The PDK used here is IHP SG13G2 with a modified .lib file: the timing, capacitance and power values were changed, while the .lef, .gds and wire RC files are unchanged. All results below are for the modified .lib, and differ from what the original PDK gives.

### config.mk
export PLATFORM = ihp-sg13g2
export DESIGN_NAME = keypad_scan_fsm
export DESIGN_NICKNAME = d
export VERILOG_FILES = /design/src/rtl/keypad_scan_fsm.sv
export SDC_FILE = /design/constraint.sdc
export NUM_CORES = 1
export LEC_CHECK = 0
export BUFFER_PORTS_ARGS = -buffer_cell sg13g2_buf_2
export CAP_MARGIN = 20
export CORE_UTILIZATION = 55
export CTS_BUF_LIST = sg13g2_buf_16
export DETAILED_ROUTE_END_ITERATION = 10
export LIB_FILES = /design/modified/sg13g2_stdcell_typ_1p20V_25C.lib
export PLACE_DENSITY = 0.88
export SETUP_SLACK_MARGIN = 0.5
export SLEW_MARGIN = 10
export SYNTH_ARGS = -nofsm -noshare
export SYNTH_HDL_FRONTEND = slang
export SYNTH_SLANG_ARGS = --single-unit
### constraint.sdc
create_clock -name clk -period 3.15 [get_ports clk]
set_clock_uncertainty 0.1 [all_clocks]
set_input_delay 0 -clock clk [delete_from_list [all_inputs] [get_ports clk]]
set_output_delay 0 -clock clk [all_outputs]
set_load 0.01 [all_outputs]
### src/rtl/keypad_scan_fsm.sv
// keypad_scan_fsm: 4x4 keypad row scanner with press/release debounce and one-hot key report.
module keypad_scan_fsm #(
  parameter int SCAN_DIV        = 50000,
  parameter int DEBOUNCE_CYCLES = 500000
) (
  input  logic       clk,
  input  logic       reset,
  input  logic [3:0] cols,
  output logic [3:0] rows,
  output logic [3:0] key_row,
  output logic [3:0] key_col,
  output logic       press,
  output logic       change
);
  localparam int DW = $clog2(SCAN_DIV);
  localparam int BW = $clog2(DEBOUNCE_CYCLES);
  localparam logic [DW-1:0] DWELL_LAST = DW'(SCAN_DIV - 1);
  localparam logic [BW-1:0] DEB_LAST   = BW'(DEBOUNCE_CYCLES - 1);
  typedef enum logic [1:0] {SCAN, DEB_PRESS, HELD, DEB_REL} state_t;
  state_t state_q, state_d;
  logic [3:0] sync_q, scols_q;
  logic [3:0] cap_q, cap_d, rows_q, rows_d;
  logic [3:0] key_row_q, key_row_d, key_col_q, key_col_d;
  logic [1:0] idx_q, idx_d;
  logic [DW-1:0] dwell_q, dwell_d;
  logic [BW-1:0] deb_q, deb_d;
  logic press_q, press_d, change_q, change_d;
  logic dwell_end, deb_end, any_low, cap_open, advance, capture;
  logic [3:0] first_low;
  assign dwell_end = dwell_q == DWELL_LAST;
  assign deb_end   = deb_q == DEB_LAST;
  assign any_low   = ~&scols_q;
  assign cap_open  = |(~cap_q & scols_q);
  assign first_low = !scols_q[0] ? 4'b1110 : !scols_q[1] ? 4'b1101 :
                     !scols_q[2] ? 4'b1011 : 4'b0111;
  always_ff @(posedge clk) begin
    if (!reset) begin
      sync_q    <= 4'b1111;
      scols_q   <= 4'b1111;
      state_q   <= SCAN;
      idx_q     <= 2'd0;
      rows_q    <= 4'b1110;
      dwell_q   <= '0;
      deb_q     <= '0;
      cap_q     <= 4'b1111;
      key_row_q <= 4'b1111;
      key_col_q <= 4'b1111;
      press_q   <= 1'b0;
      change_q  <= 1'b0;
    end else begin
      sync_q    <= cols;
      scols_q   <= sync_q;
      state_q   <= state_d;
      idx_q     <= idx_d;
      rows_q    <= rows_d;
      dwell_q   <= dwell_d;
      deb_q     <= deb_d;
      cap_q     <= cap_d;
      key_row_q <= key_row_d;
      key_col_q <= key_col_d;
      press_q   <= press_d;
      change_q  <= change_d;
    end
  end
  always_comb begin
    state_d = state_q;
    case (state_q)
      SCAN:      state_d = dwell_end && any_low ? DEB_PRESS : SCAN;
      DEB_PRESS: state_d = cap_open ? SCAN : deb_end ? HELD : DEB_PRESS;
      HELD:      state_d = cap_open ? DEB_REL : HELD;
      DEB_REL:   state_d = !cap_open ? HELD : deb_end ? SCAN : DEB_REL;
      default:   state_d = SCAN;
    endcase
  end
  // Row advances on an empty dwell, an aborted press, or a completed release.
  always_comb begin
    advance   = (state_q == SCAN && dwell_end && !any_low) ||
                (state_q == DEB_PRESS && cap_open) ||
                (state_q == DEB_REL && state_d == SCAN);
    capture   = state_q == DEB_PRESS && state_d == HELD;
    idx_d     = advance ? idx_q + 2'd1 : idx_q;
    rows_d    = ~(4'b0001 << idx_d);
    dwell_d   = state_q == SCAN && !dwell_end ? dwell_q + 1'b1 : '0;
    deb_d     = state_q inside {DEB_PRESS, DEB_REL} && state_d == state_q ? deb_q + 1'b1 : '0;
    cap_d     = state_q == SCAN && dwell_end && any_low ? first_low : cap_q;
    key_row_d = capture ? rows_q : key_row_q;
    key_col_d = capture ? cap_q : key_col_q;
    change_d  = capture;
    press_d   = capture | (press_q & !(state_q == DEB_REL && state_d == SCAN));
  end
  assign rows    = rows_q;
  assign key_row = key_row_q;
  assign key_col = key_col_q;
  assign press   = press_q;
  assign change  = change_q;
endmodule

### ihp-sg13g2_excerpts/config.mk
# Some lines of ihp-sg13g2/config.mk
# A value set with ?= is a default, which the design's own settings replace.
export DONT_USE_CELLS += \
sg13g2_lgcp_1 \
sg13g2_sighold \
sg13g2_slgcp_1 \
sg13g2_dfrbp_2
export IO_PLACER_V ?= Metal2
export IO_PLACER_H ?= Metal3
export MIN_ROUTING_LAYER    ?= Metal2
export MAX_ROUTING_LAYER    ?= Metal5
### ihp-sg13g2_excerpts/tech.lef
# Some lines of ihp-sg13g2/lef/sg13g2_tech.lef
LAYER Metal1
  TYPE ROUTING ;
  DIRECTION HORIZONTAL ;
  PITCH 0.42 ;
  WIDTH 0.16 ;
END Metal1
LAYER Metal2
  TYPE ROUTING ;
  DIRECTION VERTICAL ;
  PITCH 0.48 ;
  WIDTH 0.20 ;
END Metal2
LAYER Metal3
  TYPE ROUTING ;
  DIRECTION HORIZONTAL ;
  PITCH 0.42 ;
  WIDTH 0.20 ;
END Metal3
LAYER Metal4
  TYPE ROUTING ;
  DIRECTION VERTICAL ;
  PITCH 0.48 ;
  WIDTH 0.20 ;
END Metal4
LAYER Metal5
  TYPE ROUTING ;
  DIRECTION HORIZONTAL ;
  PITCH 0.42 ;
  WIDTH 0.20 ;
END Metal5
# Some lines of ihp-sg13g2/lef/sg13g2_stdcell.lef
SITE CoreSite
  CLASS CORE ;
  SIZE 0.48 BY 3.78 ;
END CoreSite
### ihp-sg13g2_excerpts/setRC.tcl
# Some lines of ihp-sg13g2/setRC.tcl
# kohm/um and pF/um, for estimates until the routed wires are extracted.
set_layer_rc -layer Metal2 -resistance 2.53519E-03 -capacitance 1.69121E-04
set_layer_rc -layer Metal3 -resistance 1.54329E-03 -capacitance 1.82832E-04
set_layer_rc -layer Metal4 -resistance 6.31424E-04 -capacitance 1.66454E-04
set_layer_rc -layer Metal5 -resistance 6.84051E-04 -capacitance 8.57431E-05
set_wire_rc -signal -resistance 2.07259E-03 -capacitance 1.73072E-04
set_wire_rc -clock -resistance 2.48603E-03 -capacitance 1.44812E-04
### ihp-sg13g2_excerpts/modified/cells.lib
/* modified .lib (not the original values) */
/* Excerpt of the modified library that the flow read. Cells: for some kinds of gate, the type with
   the most instances after synthesis of run 1. It also covers part of the worst setup path after
   layout of run 1. Some of that path's arcs have their delay table, with only the index points near
   the path's slews and loads. The other tables are samples, cut to their first index points. Other
   cells, attributes and tables are omitted. */
/* /design/modified/sg13g2_stdcell_typ_1p20V_25C.lib (modified) */
library (sg13g2_stdcell_typ_1p20V_25C) {
  delay_model : table_lookup;
  capacitive_load_unit (1,pf);
  leakage_power_unit : "1pW";
  time_unit : "1ns";
  voltage_unit : "1V";
  nom_voltage : 1.2;
  power_lut_template (POWER_7x7ds1) {
    variable_1 : input_transition_time;
    variable_2 : total_output_net_capacitance;
  }
  lu_table_template (TIMING_DELAY_7x7ds1) {
    variable_1 : input_net_transition;
    variable_2 : total_output_net_capacitance;
  }
  power_lut_template (passive_POWER_7x1ds1) {
    variable_1 : input_transition_time;
  }
  cell (sg13g2_a21oi_1) {
    area : 9.072;
    cell_leakage_power : 82.4234;
    pin (Y) {
      direction : "output";
      function : "!((A1*A2)+B1)";
      timing () {
        related_pin : "A1";
        timing_sense : negative_unate;
        timing_type : combinational;
        cell_rise (TIMING_DELAY_7x7ds1) {
          index_1 ("0.0186, 0.0966");
          index_2 ("0.001, 0.0234, 0.039");
          values ( \
            "0.0544158, 0.207295, 0.311734", \
            "0.0842714, 0.244948, 0.349878" \
          );
        }
      }
    }
    pin (A1) {
      direction : "input";
      capacitance : 0.00256183;
    }
    pin (A2) {
      direction : "input";
      capacitance : 0.00259207;
    }
    pin (B1) {
      direction : "input";
      capacitance : 0.00244655;
    }
  }
  cell (sg13g2_and2_1) {
    area : 9.072;
    cell_leakage_power : 82.566;
    pin (X) {
      direction : "output";
      function : "(A*B)";
      timing () {
        related_pin : "A";
        timing_sense : positive_unate;
        timing_type : combinational;
        cell_rise (TIMING_DELAY_7x7ds1) {
          index_1 ("0.0186, 0.0966, 0.174");
          index_2 ("0.001, 0.0234");
          values ( \
            "0.0616567, 0.125626", \
            "0.0915931, 0.156468", \
            "0.111238, 0.176881" \
          );
        }
      }
    }
    pin (A) {
      direction : "input";
      capacitance : 0.00239001;
    }
    pin (B) {
      direction : "input";
      capacitance : 0.00238395;
    }
  }
  cell (sg13g2_buf_1) {
    area : 7.2576;
    cell_leakage_power : 101.492;
    pin (X) {
      direction : "output";
      function : "A";
      timing () {
        related_pin : "A";
        timing_sense : positive_unate;
        timing_type : combinational;
        cell_fall (TIMING_DELAY_7x7ds1) {
          index_1 ("0.3294, 0.6408");
          index_2 ("0.0234, 0.039");
          values ( \
            "0.198481, 0.234143", \
            "0.242017, 0.277715" \
          );
        }
      }
    }
    pin (A) {
      direction : "input";
      capacitance : 0.00176544;
    }
  }
  cell (sg13g2_dfrbpq_1) {
    area : 48.9888;
    cell_leakage_power : 270.573;
    pin (Q) {
      direction : "output";
      function : "IQ";
      timing () {
        related_pin : "CLK";
        timing_sense : non_unate;
        timing_type : rising_edge;
        cell_rise (TIMING_DELAY_7x7ds1) {
          index_1 ("0.0186, 0.0966, 0.174");
          index_2 ("0.001, 0.0234");
          values ( \
            "0.215711, 0.305747", \
            "0.267559, 0.358389", \
            "0.302982, 0.393645" \
          );
        }
      }
    }
    pin (CLK) {
      direction : "input";
      capacitance : 0.00293586;
      internal_power () {
        rise_power (passive_POWER_7x1ds1) {
          index_1 ("0.0186, 0.0966");
          values ( \
            "0.0223145, 0.0215342" \
          );
        }
      }
    }
    pin (D) {
      direction : "input";
      capacitance : 0.0015048;
    }
    pin (RESET_B) {
      direction : "input";
      capacitance : 0.00539186;
    }
    ff (IQ,IQN) {
      clear : "RESET_B'";
      clocked_on : "CLK";
      next_state : "D";
    }
  }
  cell (sg13g2_inv_1) {
    area : 5.4432;
    cell_leakage_power : 30.8716;
    pin (Y) {
      direction : "output";
      function : "!(A)";
      timing () {
        related_pin : "A";
        timing_sense : negative_unate;
        timing_type : combinational;
        cell_rise (TIMING_DELAY_7x7ds1) {
          index_1 ("0.0186, 0.0966");
          index_2 ("0.001, 0.0234, 0.039");
          values ( \
            "0.0298188, 0.123101, 0.185799", \
            "0.0577584, 0.1847, 0.249896" \
          );
        }
      }
    }
    pin (A) {
      direction : "input";
      capacitance : 0.00266673;
    }
  }
  cell (sg13g2_mux2_1) {
    area : 18.144;
    cell_leakage_power : 226.632;
    pin (X) {
      direction : "output";
      function : "(!S*A0)+(S*A1)";
      timing () {
        related_pin : "A0";
        timing_sense : positive_unate;
        timing_type : combinational;
        cell_rise (TIMING_DELAY_7x7ds1) {
          index_1 ("0.0186, 0.0966");
          index_2 ("0.001, 0.0234, 0.039");
          values ( \
            "0.111978, 0.212073, 0.27499", \
            "0.162314, 0.262881, 0.325934" \
          );
        }
      }
    }
    pin (A0) {
      direction : "input";
      capacitance : 0.00289177;
    }
    pin (A1) {
      direction : "input";
      capacitance : 0.00299999;
    }
    pin (S) {
      direction : "input";
      capacitance : 0.00525232;
    }
  }
  cell (sg13g2_nand2_1) {
    area : 7.2576;
    cell_leakage_power : 37.373;
    pin (Y) {
      direction : "output";
      function : "!(A*B)";
    }
    pin (A) {
      direction : "input";
      capacitance : 0.00303023;
    }
    pin (B) {
      direction : "input";
      capacitance : 0.00312703;
    }
  }
  cell (sg13g2_nand2b_1) {
    area : 9.072;
    pin (Y) {
      direction : "output";
      function : "!(!A_N*B)";
      timing () {
        related_pin : "A_N";
        timing_sense : positive_unate;
        timing_type : combinational;
        cell_rise (TIMING_DELAY_7x7ds1) {
          index_1 ("0.0186, 0.0966");
          index_2 ("0.001, 0.0234");
          values ( \
            "0.0692796, 0.156359", \
            "0.113637, 0.201475" \
          );
        }
      }
    }
    pin (A_N) {
      direction : "input";
      capacitance : 0.00235429;
    }
    pin (B) {
      direction : "input";
      capacitance : 0.00317664;
    }
  }
  cell (sg13g2_nand4_1) {
    area : 10.8864;
    pin (Y) {
      direction : "output";
      function : "!(A*B*C*D)";
      timing () {
        related_pin : "C";
        timing_sense : negative_unate;
        timing_type : combinational;
        cell_fall (TIMING_DELAY_7x7ds1) {
          index_1 ("0.0186, 0.0966, 0.174");
          index_2 ("0.001, 0.0234");
          values ( \
            "0.105322, 0.341962", \
            "0.139437, 0.381846", \
            "0.163275, 0.416516" \
          );
        }
      }
    }
    pin (A) {
      direction : "input";
      capacitance : 0.00301458;
    }
    pin (B) {
      direction : "input";
      capacitance : 0.00316086;
    }
    pin (C) {
      direction : "input";
      capacitance : 0.00318052;
    }
    pin (D) {
      direction : "input";
      capacitance : 0.00314931;
    }
  }
  cell (sg13g2_nor2_1) {
    area : 7.2576;
    cell_leakage_power : 71.3142;
    pin (Y) {
      direction : "output";
      function : "!(A+B)";
      timing () {
        related_pin : "A";
        timing_sense : negative_unate;
        timing_type : combinational;
        cell_rise (TIMING_DELAY_7x7ds1) {
          index_1 ("0.0186, 0.0966, 0.174");
          index_2 ("0.001, 0.0234");
          values ( \
            "0.0348168, 0.143521", \
            "0.0544568, 0.169353", \
            "0.0651284, 0.191893" \
          );
        }
      }
      internal_power () {
        related_pin : "B";
        rise_power (POWER_7x7ds1) {
          index_1 ("0.0186, 0.0966, 0.174");
          index_2 ("0.001, 0.0234");
          values ( \
            "0.00337084, 0.00400132", \
            "0.00324495, 0.00361909", \
            "0.00347749, 0.00358571" \
          );
        }
      }
    }
    pin (A) {
      direction : "input";
      capacitance : 0.00316231;
    }
    pin (B) {
      direction : "input";
      capacitance : 0.00303582;
    }
  }
  cell (sg13g2_o21ai_1) {
    area : 9.072;
    cell_leakage_power : 58.2544;
    pin (Y) {
      direction : "output";
      function : "!((A1+A2)*B1)";
      timing () {
        related_pin : "A1";
        timing_sense : negative_unate;
        timing_type : combinational;
        cell_rise (TIMING_DELAY_7x7ds1) {
          index_1 ("0.0186, 0.0966, 0.174");
          index_2 ("0.001, 0.0234");
          values ( \
            "0.0621626, 0.207973", \
            "0.0886739, 0.23811", \
            "0.105912, 0.263901" \
          );
        }
      }
    }
    pin (A1) {
      direction : "input";
      capacitance : 0.00300068;
    }
    pin (A2) {
      direction : "input";
      capacitance : 0.00297313;
    }
    pin (B1) {
      direction : "input";
      capacitance : 0.00285657;
    }
  }
  cell (sg13g2_or3_1) {
    area : 12.7008;
    cell_leakage_power : 58.523;
    pin (X) {
      direction : "output";
      function : "(A+B+C)";
      timing () {
        related_pin : "A";
        timing_sense : positive_unate;
        timing_type : combinational;
        cell_rise (TIMING_DELAY_7x7ds1) {
          index_1 ("0.0186, 0.0966");
          index_2 ("0.001, 0.0234");
          values ( \
            "0.0639108, 0.130875", \
            "0.104388, 0.171742" \
          );
        }
      }
    }
    pin (A) {
      direction : "input";
      capacitance : 0.00267206;
    }
    pin (B) {
      direction : "input";
      capacitance : 0.00260346;
    }
    pin (C) {
      direction : "input";
      capacitance : 0.00247517;
    }
  }
  cell (sg13g2_tiehi) {
    area : 7.2576;
    cell_leakage_power : 38.9043;
    pin (L_HI) {
      direction : "output";
      function : "1";
    }
  }
  cell (sg13g2_xnor2_1) {
    area : 14.5152;
    pin (Y) {
      direction : "output";
      function : "!(A^B)";
      timing () {
        related_pin : "B";
        timing_sense : non_unate;
        timing_type : combinational;
        cell_rise (TIMING_DELAY_7x7ds1) {
          index_1 ("0.3294, 0.6408, 1.263");
          index_2 ("0.001, 0.0234");
          values ( \
            "0.151198, 0.400542", \
            "0.193285, 0.519182", \
            "0.246825, 0.681752" \
          );
        }
      }
    }
    pin (A) {
      direction : "input";
      capacitance : 0.00562179;
    }
    pin (B) {
      direction : "input";
      capacitance : 0.00508831;
    }
  }
  cell (sg13g2_xor2_1) {
    area : 14.5152;
    cell_leakage_power : 144.157;
    pin (X) {
      direction : "output";
      function : "(A^B)";
      internal_power () {
        related_pin : "B";
        rise_power (POWER_7x7ds1) {
          index_1 ("0.0186, 0.0966, 0.174");
          index_2 ("0.001, 0.0234, 0.039");
          values ( \
            "0.00838635, 0.0078922, 0.00763673", \
            "0.00756391, 0.0074984, 0.00733334", \
            "0.00738022, 0.00740522, 0.00728408" \
          );
        }
      }
    }
    pin (A) {
      direction : "input";
      capacitance : 0.00574527;
    }
    pin (B) {
      direction : "input";
      capacitance : 0.00513561;
    }
  }
}
# results with the modified .lib
* Yosys cells after proc, flatten, opt, wreduce, memory -nomap -nowiden
Index checks and enable logic that the tools add are counted.
** Storage, ports and cells
- Bits in registers :: 65
- Latch bits :: 0
- RAM bits :: 0
- Memory bits (read-only) :: 0
- Input bits :: 6
- Output and inout bits :: 14
- Logic and storage cells :: 60
- Memories kept :: 0
** Cells by class
- Add/sub/neg operators :: 3
- $mul :: 0
- Divide/modulo/power cells :: 0
- Magnitude comparators :: 0
- Equal/unequal tests :: 7
- Shifts and indexed selects :: 1
- Mux-type cells :: 11
- Bitwise gates (word level) :: 5
- Reductions and logical operators :: 21
** Operators with widths (count)
- adder 19 x 1 -> 19 bit, second input constant :: 1
- equality test 19 bit, second input constant :: 1
- adder 16 x 1 -> 16 bit, second input constant :: 1
- equality test 16 bit, second input constant :: 1
- two-way mux 4 bit :: 3
- two-way mux 2 bit :: 5
- logical AND 1 bit :: 9
- inverter 4 bit :: 2
- case mux 2 bit (4 select lines) :: 1
- equality test 2 bit, second input constant :: 3
- bitwise AND 4 bit :: 1
- zero test 2 bit :: 2
- AND reduction 2 bit :: 2
- AND reduction 4 bit :: 1
- OR reduction 4 bit :: 1
- left shift 1 x 2 -> 4 bit, first input constant :: 1
- zero test 1 bit :: 3
- adder 2 x 1 -> 2 bit, second input constant :: 1
- equality test 2 x 1 -> 1 bit, second input constant :: 1
- equality test 2 bit :: 1
- logical OR 1 bit :: 2
- two-way mux 1 bit :: 2
- nonzero test 2 bit :: 1
- bitwise AND 1 bit :: 1
- OR 1 bit :: 1

* Logic depth before layout (Yosys ltp)
Gate-level depths: netlist of run 1.
- Depth in word-level cells :: 11
- Gate-level depth with buffers :: 8
- Gate-level depth less buffers :: 5

* Least setup slack after synthesis of run 1
OpenSTA, ideal clock, no wires.
- Kind :: flip-flop to flip-flop
- Start :: register dwell_q[0]
- End :: register cap_q[0]
- Library setup time :: 171 ps
- Arrival time :: 1277 ps
- Required time :: 2879 ps
- Path slack :: 1602 ps
- Stages on the path, launching flop included :: 6
- Buffers on the path :: 0
- Clock period less this slack :: 1548 ps
- Path through :: dfrbpq_1 -> nand4_1 -> nor3_2 -> nand4_1 -> mux2_1 -> nand2b_1
** On the way
- Cells in the longest elaborated chain, start to end :: 3
** RTL lines
- from (decl) :: line 25 : logic [DW-1:0] dwell_q, dwell_d;
- from (signal assigned) :: line 56 : dwell_q <= dwell_d;
- equality test 16 bit :: line 30 : assign dwell_end = dwell_q == DWELL_LAST;
- logical AND 1 bit (2 in a row) :: line 85 : cap_d = state_q == SCAN && dwell_end && any_low ? first_low : cap_q;
- to (signal assigned) :: line 58 : cap_q <= cap_d;
- to (decl) :: line 22 : logic [3:0] cap_q, cap_d, rows_q, rows_d;
No other way between the ends.
A chain may end at the register's enable or synchronous reset.

* Final worst setup path of run 1
- Start :: register cap_q[2]
- End :: register deb_q[16]
** On the way
- Cells in the longest elaborated chain, start to end :: 8
- Elaborated cells on any way between the ends :: 10
- Classes of those cells :: eq/ne: 1; mux: 4; bitwise: 2; reduce/logical: 3
** RTL lines
- inverter 4 bit (*) :: line 33 : assign cap_open = |(~cap_q & scols_q);
- bitwise AND 4 bit (*) :: line 33
- OR reduction 4 bit (*) :: line 33
- two-way mux 2 bit (tied with other cells) :: line 71 : DEB_REL: state_d = !cap_open ? HELD : deb_end ? SCAN : DEB_REL;
- case mux 2 bit (4 select lines) (*) :: line 67 : case (state_q)
- equality test 2 bit (*) :: line 84 : deb_d = state_q inside {DEB_PRESS, DEB_REL} && state_d == state_q ? deb_q + 1'b1 : '0;
- logical AND 1 bit (*) :: line 84
- AND reduction 2 bit (no source line) (*)
- to (signal assigned) :: line 44 : deb_q <= '0;
- to (signal assigned) :: line 57 : deb_q <= deb_d;
- to (decl) :: line 26 : logic [BW-1:0] deb_q, deb_d;
Every way passes the cells marked *; elsewhere a longest branch is shown, timed or not.

* The excerpt's cells in the synthesized netlist of run 1
** Cells by type
- dfrbpq_1 :: count 65, total area 3184.3 µm²
- nor2_1 :: count 44, total area 319.3 µm²
- nand2_1 :: count 21, total area 152.4 µm²
- xor2_1 :: count 17, total area 246.8 µm²
- xnor2_1 :: count 16, total area 232.2 µm²
- nand2b_1 :: count 16, total area 145.2 µm²
- o21ai_1 :: count 15, total area 136.1 µm²
- nand4_1 :: count 12, total area 130.6 µm²
- a21oi_1 :: count 11, total area 99.8 µm²
- inv_1 :: count 10, total area 54.4 µm²
- buf_1 :: count 9, total area 65.3 µm²
- and2_1 :: count 7, total area 63.5 µm²
- mux2_1 :: count 5, total area 90.7 µm²
- or3_1 :: count 3, total area 38.1 µm²
- tiehi :: count 1, total area 7.3 µm²
- types not in the excerpt (17) :: count 70, total area 756.6 µm²
- total :: count 322, total area 5722.6 µm²

* Worst setup path after layout of run 1, arc by arc
With extracted wires. A load is pins plus wire; the timer also models wire resistance, so a delay can differ from the table's value at that load.
** Launch
- Kind :: flip-flop to flip-flop
- Clock arrival at the launching flip-flop :: 0.1912 ns
** Arcs
- dfrbpq_1 :: arc CLK->Q, edge in and out rise->rise, wire delay to the input 0.0000 ns, input transition 0.0230 ns, output load 0.0130 pF, cell delay 0.2670 ns, output arrival 0.4582 ns
- nand2b_1 :: arc A_N->Y, edge in and out rise->rise, wire delay to the input 0.0001 ns, input transition 0.0851 ns, output load 0.0074 pF, cell delay 0.1322 ns, output arrival 0.5905 ns
- nand4_1 :: arc C->Y, edge in and out rise->fall, wire delay to the input 0.0001 ns, input transition 0.0684 ns, output load 0.0227 pF, cell delay 0.3594 ns, output arrival 0.9500 ns
- xnor2_1 :: arc B->Y, edge in and out fall->rise, wire delay to the input 0.0003 ns, input transition 0.3634 ns, output load 0.0040 pF, cell delay 0.1899 ns, output arrival 1.1402 ns
- nand4_1 :: arc D->Y, edge in and out rise->fall, wire delay to the input 0.0000 ns, input transition 0.1508 ns, output load 0.0320 pF, cell delay 0.4980 ns, output arrival 1.6383 ns
- buf_1 :: arc A->X, edge in and out fall->fall, wire delay to the input 0.0007 ns, input transition 0.4972 ns, output load 0.0382 pF, cell delay 0.2554 ns, output arrival 1.8944 ns
- nor2_1 :: arc A->Y, edge in and out fall->rise, wire delay to the input 0.0004 ns, input transition 0.1295 ns, output load 0.0044 pF, cell delay 0.0772 ns, output arrival 1.9720 ns
** End of the path
- Arrival time :: 1.9720 ns
- Required time :: 3.0758 ns
- Path slack :: 1.1038 ns

# results with the modified .lib
==> results of run 1 <==
-- report_power, final --
part / internal [mW] / total (mW) / switching (mW)
Combinational: 0.0215 / 0.0435 / 0.0219
Sequential: 2.21 / 2.21 / 0.00541
Clock: 1.00 / 1.28 / 0.283
Total: 3.23 / 3.54 / 0.310
-- logic make-up after synthesis --
group / Yosys count / synth area share
other cells: 1 / 0.00127
compound gates: 30 / 0.0504
simple gates: 164 / 0.262
buf+inv: 24 / 0.0308
flops: 65 / 0.556
xor+xnor: 33 / 0.0837
mux: 5 / 0.0159
-- path summary, 6_finish.rpt --
check	end	slack [ns]	cells after the start
hold reg to reg	scols_q[1]	0.28	1
setup / recovery	deb_q[16]	1.10	6
hold / removal	dwell_q[3]	0.02	3
setup reg to reg	deb_q[16]	1.10	6
-- Yosys cell counts, types with 9 or more instances --
cell,n,area share
a21oi_1,11,0.017
buf_1,9,0.011
dfrbpq_1,65,0.56
inv_1,10,0.0095
nand2_1,21,0.027
nand2b_1,16,0.025
nand3_1,13,0.021
nand4_1,12,0.023
nor2_1,44,0.056
nor3_1,22,0.035
o21ai_1,15,0.024
xnor2_1,16,0.041
xor2_1,17,0.043
-- cell type report --
cell class	instances	area share
Timing Repair Buffer	39	0.0534
Clock inverter	15	0.0112
Clock buffer	17	0.106
Multi-Input combinational cell	232	0.322
Sequential cell	65	0.436
Tie cell	65	0.0645
Inverter	10	0.00745
-- sequential cells by signal, indices dropped and copies added (netlist names) --
register	cells
idx_q	2
scols_q	4
cap_q	4
rows	4
deb_q	19
state_q	2
press	1
key_col	4
change	1
dwell_q	16
sync_q	4
key_row	4
-- worst max-delay path, stage by stage (launching register included) --
cell and delay (ns):
dfrbpq_1 0.27, nand2b_1 0.13, nand4_1 0.36, xnor2_1 0.19, nand4_1 0.50, buf_1 0.26, nor2_1 0.08
-- timing repair --
action,4_1_cts,5_1_grt
setup buffers,0,0
hold endpoints to repair,4,0
hold buffers,8,0
-- metal layers --
metal   global-route usage  vias up
Metal1                   -     1309
Metal2               0.190     1063
Metal4                   0        0
Metal5                   0        -
Metal3              0.0947       43
-- stage by stage --
step                 util  power [mW]  hold slack (ns)
global placement    0.635        2.26            0.107
detailed placement  0.635        2.26            0.110
CTS                 0.734        3.55           0.0211
floorplan               -        2.25           0.0349
global route        0.734        3.59           0.0407
finish              0.734        3.54           0.0186
==> metrics.md, run 1 <==
| Metric | Value |
|---|---|
| CTS sink count | `65` |
| WL per Instance | `19.9 um` |
| Ratio of cells with drive above 1 in the final layout | `0.0971` |
| Synth unique cells | `32` |
| Metal2 WL | `5.16 mm` |
| Startpoint types | `register` |
| Maximum buffer depth of the clock tree | `2` |
| DP HPWL | `6.13 mm` |
| Worst-path fanout max | `8` |
| R2R Path Start | `cap_q[2]` |
| Root buf cell | `buf_16` |
| Metal4 wire len | `209 um` |
| Number of diodes | `0` |
| Htree depth | `4` |
| Peak VDD IR | `16.4 mV` |
| Synth Instances | `322` |
| Die ar. | `0.0188 sq mm` |
| DR top layer | `Metal4` |
| Cell area after placement | `0.00633 sq mm` |
| Final Max Tran Viols | `0` |
| DRC | `0` |
| Initial antenna violation count | `0` |
| Crit. Startpoint | `cap_q[2]` |
| Area grow syn2layout | `27.7%` |
| Port bufs | `19` |
| Finish-stage setup viols | `0` |
| Worst Hold Launch | `reset` |
| Final Instance Count excl. Fillers | `443` |
| Largest net degree at the start of global routing | `17` |
| Total track usage | `0.0682` |
| RSZ-0062 raised after global routing | `no` |
| Worst-Margin Slew | `0.497 ns` |
| Die span in y | `137 um` |
| Total negative setup slack | `0 ns` |
| Vias | `2415` |
| CP arrival | `1.97 ns` |
| First-pass GRT wire length | `14.7 mm` |
| #FFs+latches synth | `65` |
| Starting Density | `0.575` |
| Metal3 wire length | `3.43 mm` |
| Well-tap cell count | `0` |
| Worst setup EP type | `register` |
| Total gr overflow | `0` |
| Synth Cell Area | `0.00572 sq mm` |
| Via count of the first global-routing pass | `2407` |
| Post-CTS sizing | `0` |
| Rel. slew slack | `0.802` |
| CTS Buf Count | `17` |
| Syn. warnings | `1` |
| GP Congestion | `0.477` |
| CP Class | `register to register` |
| Failing checks | `max-fanout violations` |
| DR vias/cell | `5.45` |
| Initial detailed-routing violation count | `178` |
| Critical Path RT | `3.08 ns` |
| Worst skew pair latency | `0.20 ns` |
| Most frequent cells in the layout | `65 x dfrbpq_1, 65 x tiehi, 44 x nor2_1, 25 x inv_1, 22 x nor3_1` |
| P_leak | `152 nW` |
| CTS tree | `built` |
| Pre-CTS setup slack | `1.10 ns` |
| # fillers | `392` |
| FF/Latch Area | `0.00318 sq mm` |
| DP Cell Count | `403` |
| Max-fanout violation count | `1` |
| Register area share after synthesis | `0.556` |
| Core Area | `0.00995 sq mm` |
| Final setup margin | `1.10 ns` |
| Multi-input gate area in the final layout | `0.00236 sq mm` |
| Worst min-delay path class | `primary input to register` |
| Cell Pwr Density | `484 mW/mm^2` |
| Status | `finished, violations left` |
| Max-cap violations | `0` |
| Final period util | `0.650` |
| DRT Pass-1 Iters | `4` |
| Die width | `137 um` |
| Worst-path clk slew | `0.02 ns` |
| Post-Syn Area per Cell | `17.8 sq um` |
| Fmax achieved | `489 MHz` |
| Final Hold Viols | `0` |
| Layout Nets | `436` |
| Rows | `26` |
| Routed Antenna Nets | `0` |
| Most common flop cell mapped by yosys | `dfrbpq_1` |
| I/O Pins | `20` |
| Final Cell Area | `0.00731 sq mm` |
| Post-route minimum period | `2.05 ns` |
| Routed WL | `8.79 mm` |
(Power assumes the default switching activity.)
==> run 2: changes to the inputs <==
==> constraint.sdc (replaced) <==
create_clock -name clk -period 1.9 [get_ports clk]
set_clock_uncertainty 0.1 [all_clocks]
set_input_delay 0 -clock clk [delete_from_list [all_inputs] [get_ports clk]]
set_output_delay 0 -clock clk [all_outputs]
set_load 0.01 [all_outputs]
# results with the modified .lib
==> run 2 against run 1 <==
The run still ends with max-fanout violations unresolved; die area unchanged; hold slack better by 0.26 ns; clock-buffer cell count unchanged; utilization is 12 points higher; wire length grew 66%; combinational power grew 120%; critical path depth up 3; first-iteration DRC count grew 110%; critical path type unchanged; largest power group unchanged; highest routed layer is now Metal5.
==> metrics.md, run 2 (same netlist as run 1, synthesis figures left out) <==
| Metric | Value |
|---|---|
| Number of diodes | `0` |
| CTS tree | `built` |
| Finish-stage setup viols | `0` |
| Die width | `137 um` |
| CP arrival | `1.67 ns` |
| Final period util | `0.919` |
| Total negative setup slack | `0 ns` |
| Rel. slew slack | `0.904` |
| Critical Path RT | `1.82 ns` |
| Final Instance Count excl. Fillers | `526` |
| DR vias/cell | `6.16` |
| CTS Buf Count | `17` |
| Final Cell Area | `0.00848 sq mm` |
| Routed Antenna Nets | `0` |
| First-pass GRT wire length | `19.7 mm` |
| Well-tap cell count | `0` |
| Largest register FFs | `19` |
| R2R Path Start | `cap_q[2]` |
| Worst skew pair latency | `0.20 ns` |
| FF/Latch Area | `0.00323 sq mm` |
| Htree depth | `4` |
| Maximum buffer depth of the clock tree | `2` |
| DRT Pass-1 Iters | `5` |
| Final setup margin | `0.154 ns` |
| Vias | `3239` |
| Starting Density | `0.575` |
| WHS | `0.277 ns` |
| # fillers | `256` |
| CTS sink count | `65` |
| Status | `finished, violations left` |
| P_leak | `132 nW` |
| Area grow syn2layout | `48.2%` |
| Max-cap violations | `0` |
| Failing checks | `max-fanout violations` |
| Via count of the first global-routing pass | `2906` |
| Worst R2R Setup Slack | `0.15 ns` |
| Reg-to-Reg End | `deb_q[4]` |
| R2R depth | `9` |
| Ratio of cells with drive above 1 in the final layout | `0.304` |
| Hold Path Cell Cnt | `1` |
| Worst-path clk slew | `0.03 ns` |
| Worst Hold Launch | `sync_q[0]` |
| Final Max Tran Viols | `0` |
| Layout Nets | `519` |
| Die span in y | `137 um` |
| Worst-path fanout max | `3` |
| Total track usage | `0.0935` |
| CP Class | `register to register` |
| Fmax achieved | `573 MHz` |
| Initial detailed-routing violation count | `375` |
| Routed WL | `14.6 mm` |
| DP HPWL | `6.12 mm` |
| Multi-input gate area in the final layout | `0.00259 sq mm` |
| Cell Pwr Density | `699 mW/mm^2` |
| WL per Instance | `27.7 um` |
| Root buf cell | `buf_16` |
| Total gr overflow | `0` |
| Max-fanout violation count | `1` |
| Startpoint types | `register` |
| Pre-CTS setup slack | `0.154 ns` |
| GP Congestion | `0.475` |
| Worst setup EP type | `register` |
| Worst min-delay path class | `register to register` |
| Peak VDD IR | `7.51 mV` |
| Port bufs | `19` |
| Fin util | `0.852` |
| Regs by FF count | `deb_q: 19 flops, dwell_q: 16 flops` |
| Worst-Margin Slew | `0.242 ns` |
| Core Area | `0.00995 sq mm` |
| Cell area after placement | `0.00643 sq mm` |
| Post-route minimum period | `1.75 ns` |
| DP Cell Count | `411` |
| I/O Pins | `20` |
| Largest Register | `deb_q` |
| Rows | `26` |
| Die ar. | `0.0188 sq mm` |
| Final Hold Viols | `0` |
| RSZ-0062 raised after global routing | `yes` |
| Overall power | `5.93 mW` |
| Largest net degree at the start of global routing | `17` |
| Hold Path End | `scols_q[0]` |
| Most frequent cells in the layout | `65 x tiehi, 60 x buf_1, 40 x buf_2, 38 x dfrbpq_1, 27 x dfrbpq_2` |
| Initial antenna violation count | `0` |
| DRC | `0` |
| Commonest non-fill, non-tap cell in the layout | `tiehi` |
-- run 2: worst max-delay path: stages, from the launching register on --
cell      delay (ns)
dfrbpq_2        0.26
nand2b_2        0.13
nand4_1         0.20
buf_2           0.14
xnor2_1         0.15
nand4_1         0.24
buf_2           0.15
buf_8           0.08
buf_16          0.07
nor2_2          0.06
-- run 2: worst max path at each step --
stage,start,endpoint,slack (ns),cells past startpoint
after floorplan,cap_q[1],deb_q[0],0.39,7
after global placement,cap_q[1],deb_q[14],0.24,6
after detailed placement,cap_q[1],deb_q[14],0.15,6
after CTS,cap_q[3],deb_q[7],0.42,9
after global routing,cap_q[0],deb_q[4],0.09,9
final,cap_q[2],deb_q[4],0.15,9
-- run 2: layer usage --
layer	global-route usage	up-vias	routed length, um
Metal3	0.116	253	4900
Metal5	0	-	20
Metal1	-	1476	-
Metal2	0.269	1508	7810
Metal4	0.00979	2	1830
-- run 2: timing repair --
action / CTS / global route
gates resized for setup: 74 / 46
hold buffers: 5 / 0
hold endpoints to repair: 6 / 0
setup endpoints to repair: 51 / 55
pin swaps: 29 / 27
setup buffers: 55 / 23
-- run 2: cell type report --
class / instances / area share
multi-input cells: 232 / 0.305
flip-flops and latches: 65 / 0.381
tie cells: 65 / 0.0556
clock buffers: 17 / 0.0909
repair buffers: 122 / 0.151
clock inverters: 15 / 0.00963
inverters: 10 / 0.00642
-- run 2: where the power goes --
group | total (mW) | switching (mW) | internal (mW)
Clock | 2.15 | 0.494 | 1.66
Combinational | 0.0948 | 0.0495 | 0.0452
Sequential | 3.68 | 0.00839 | 3.67
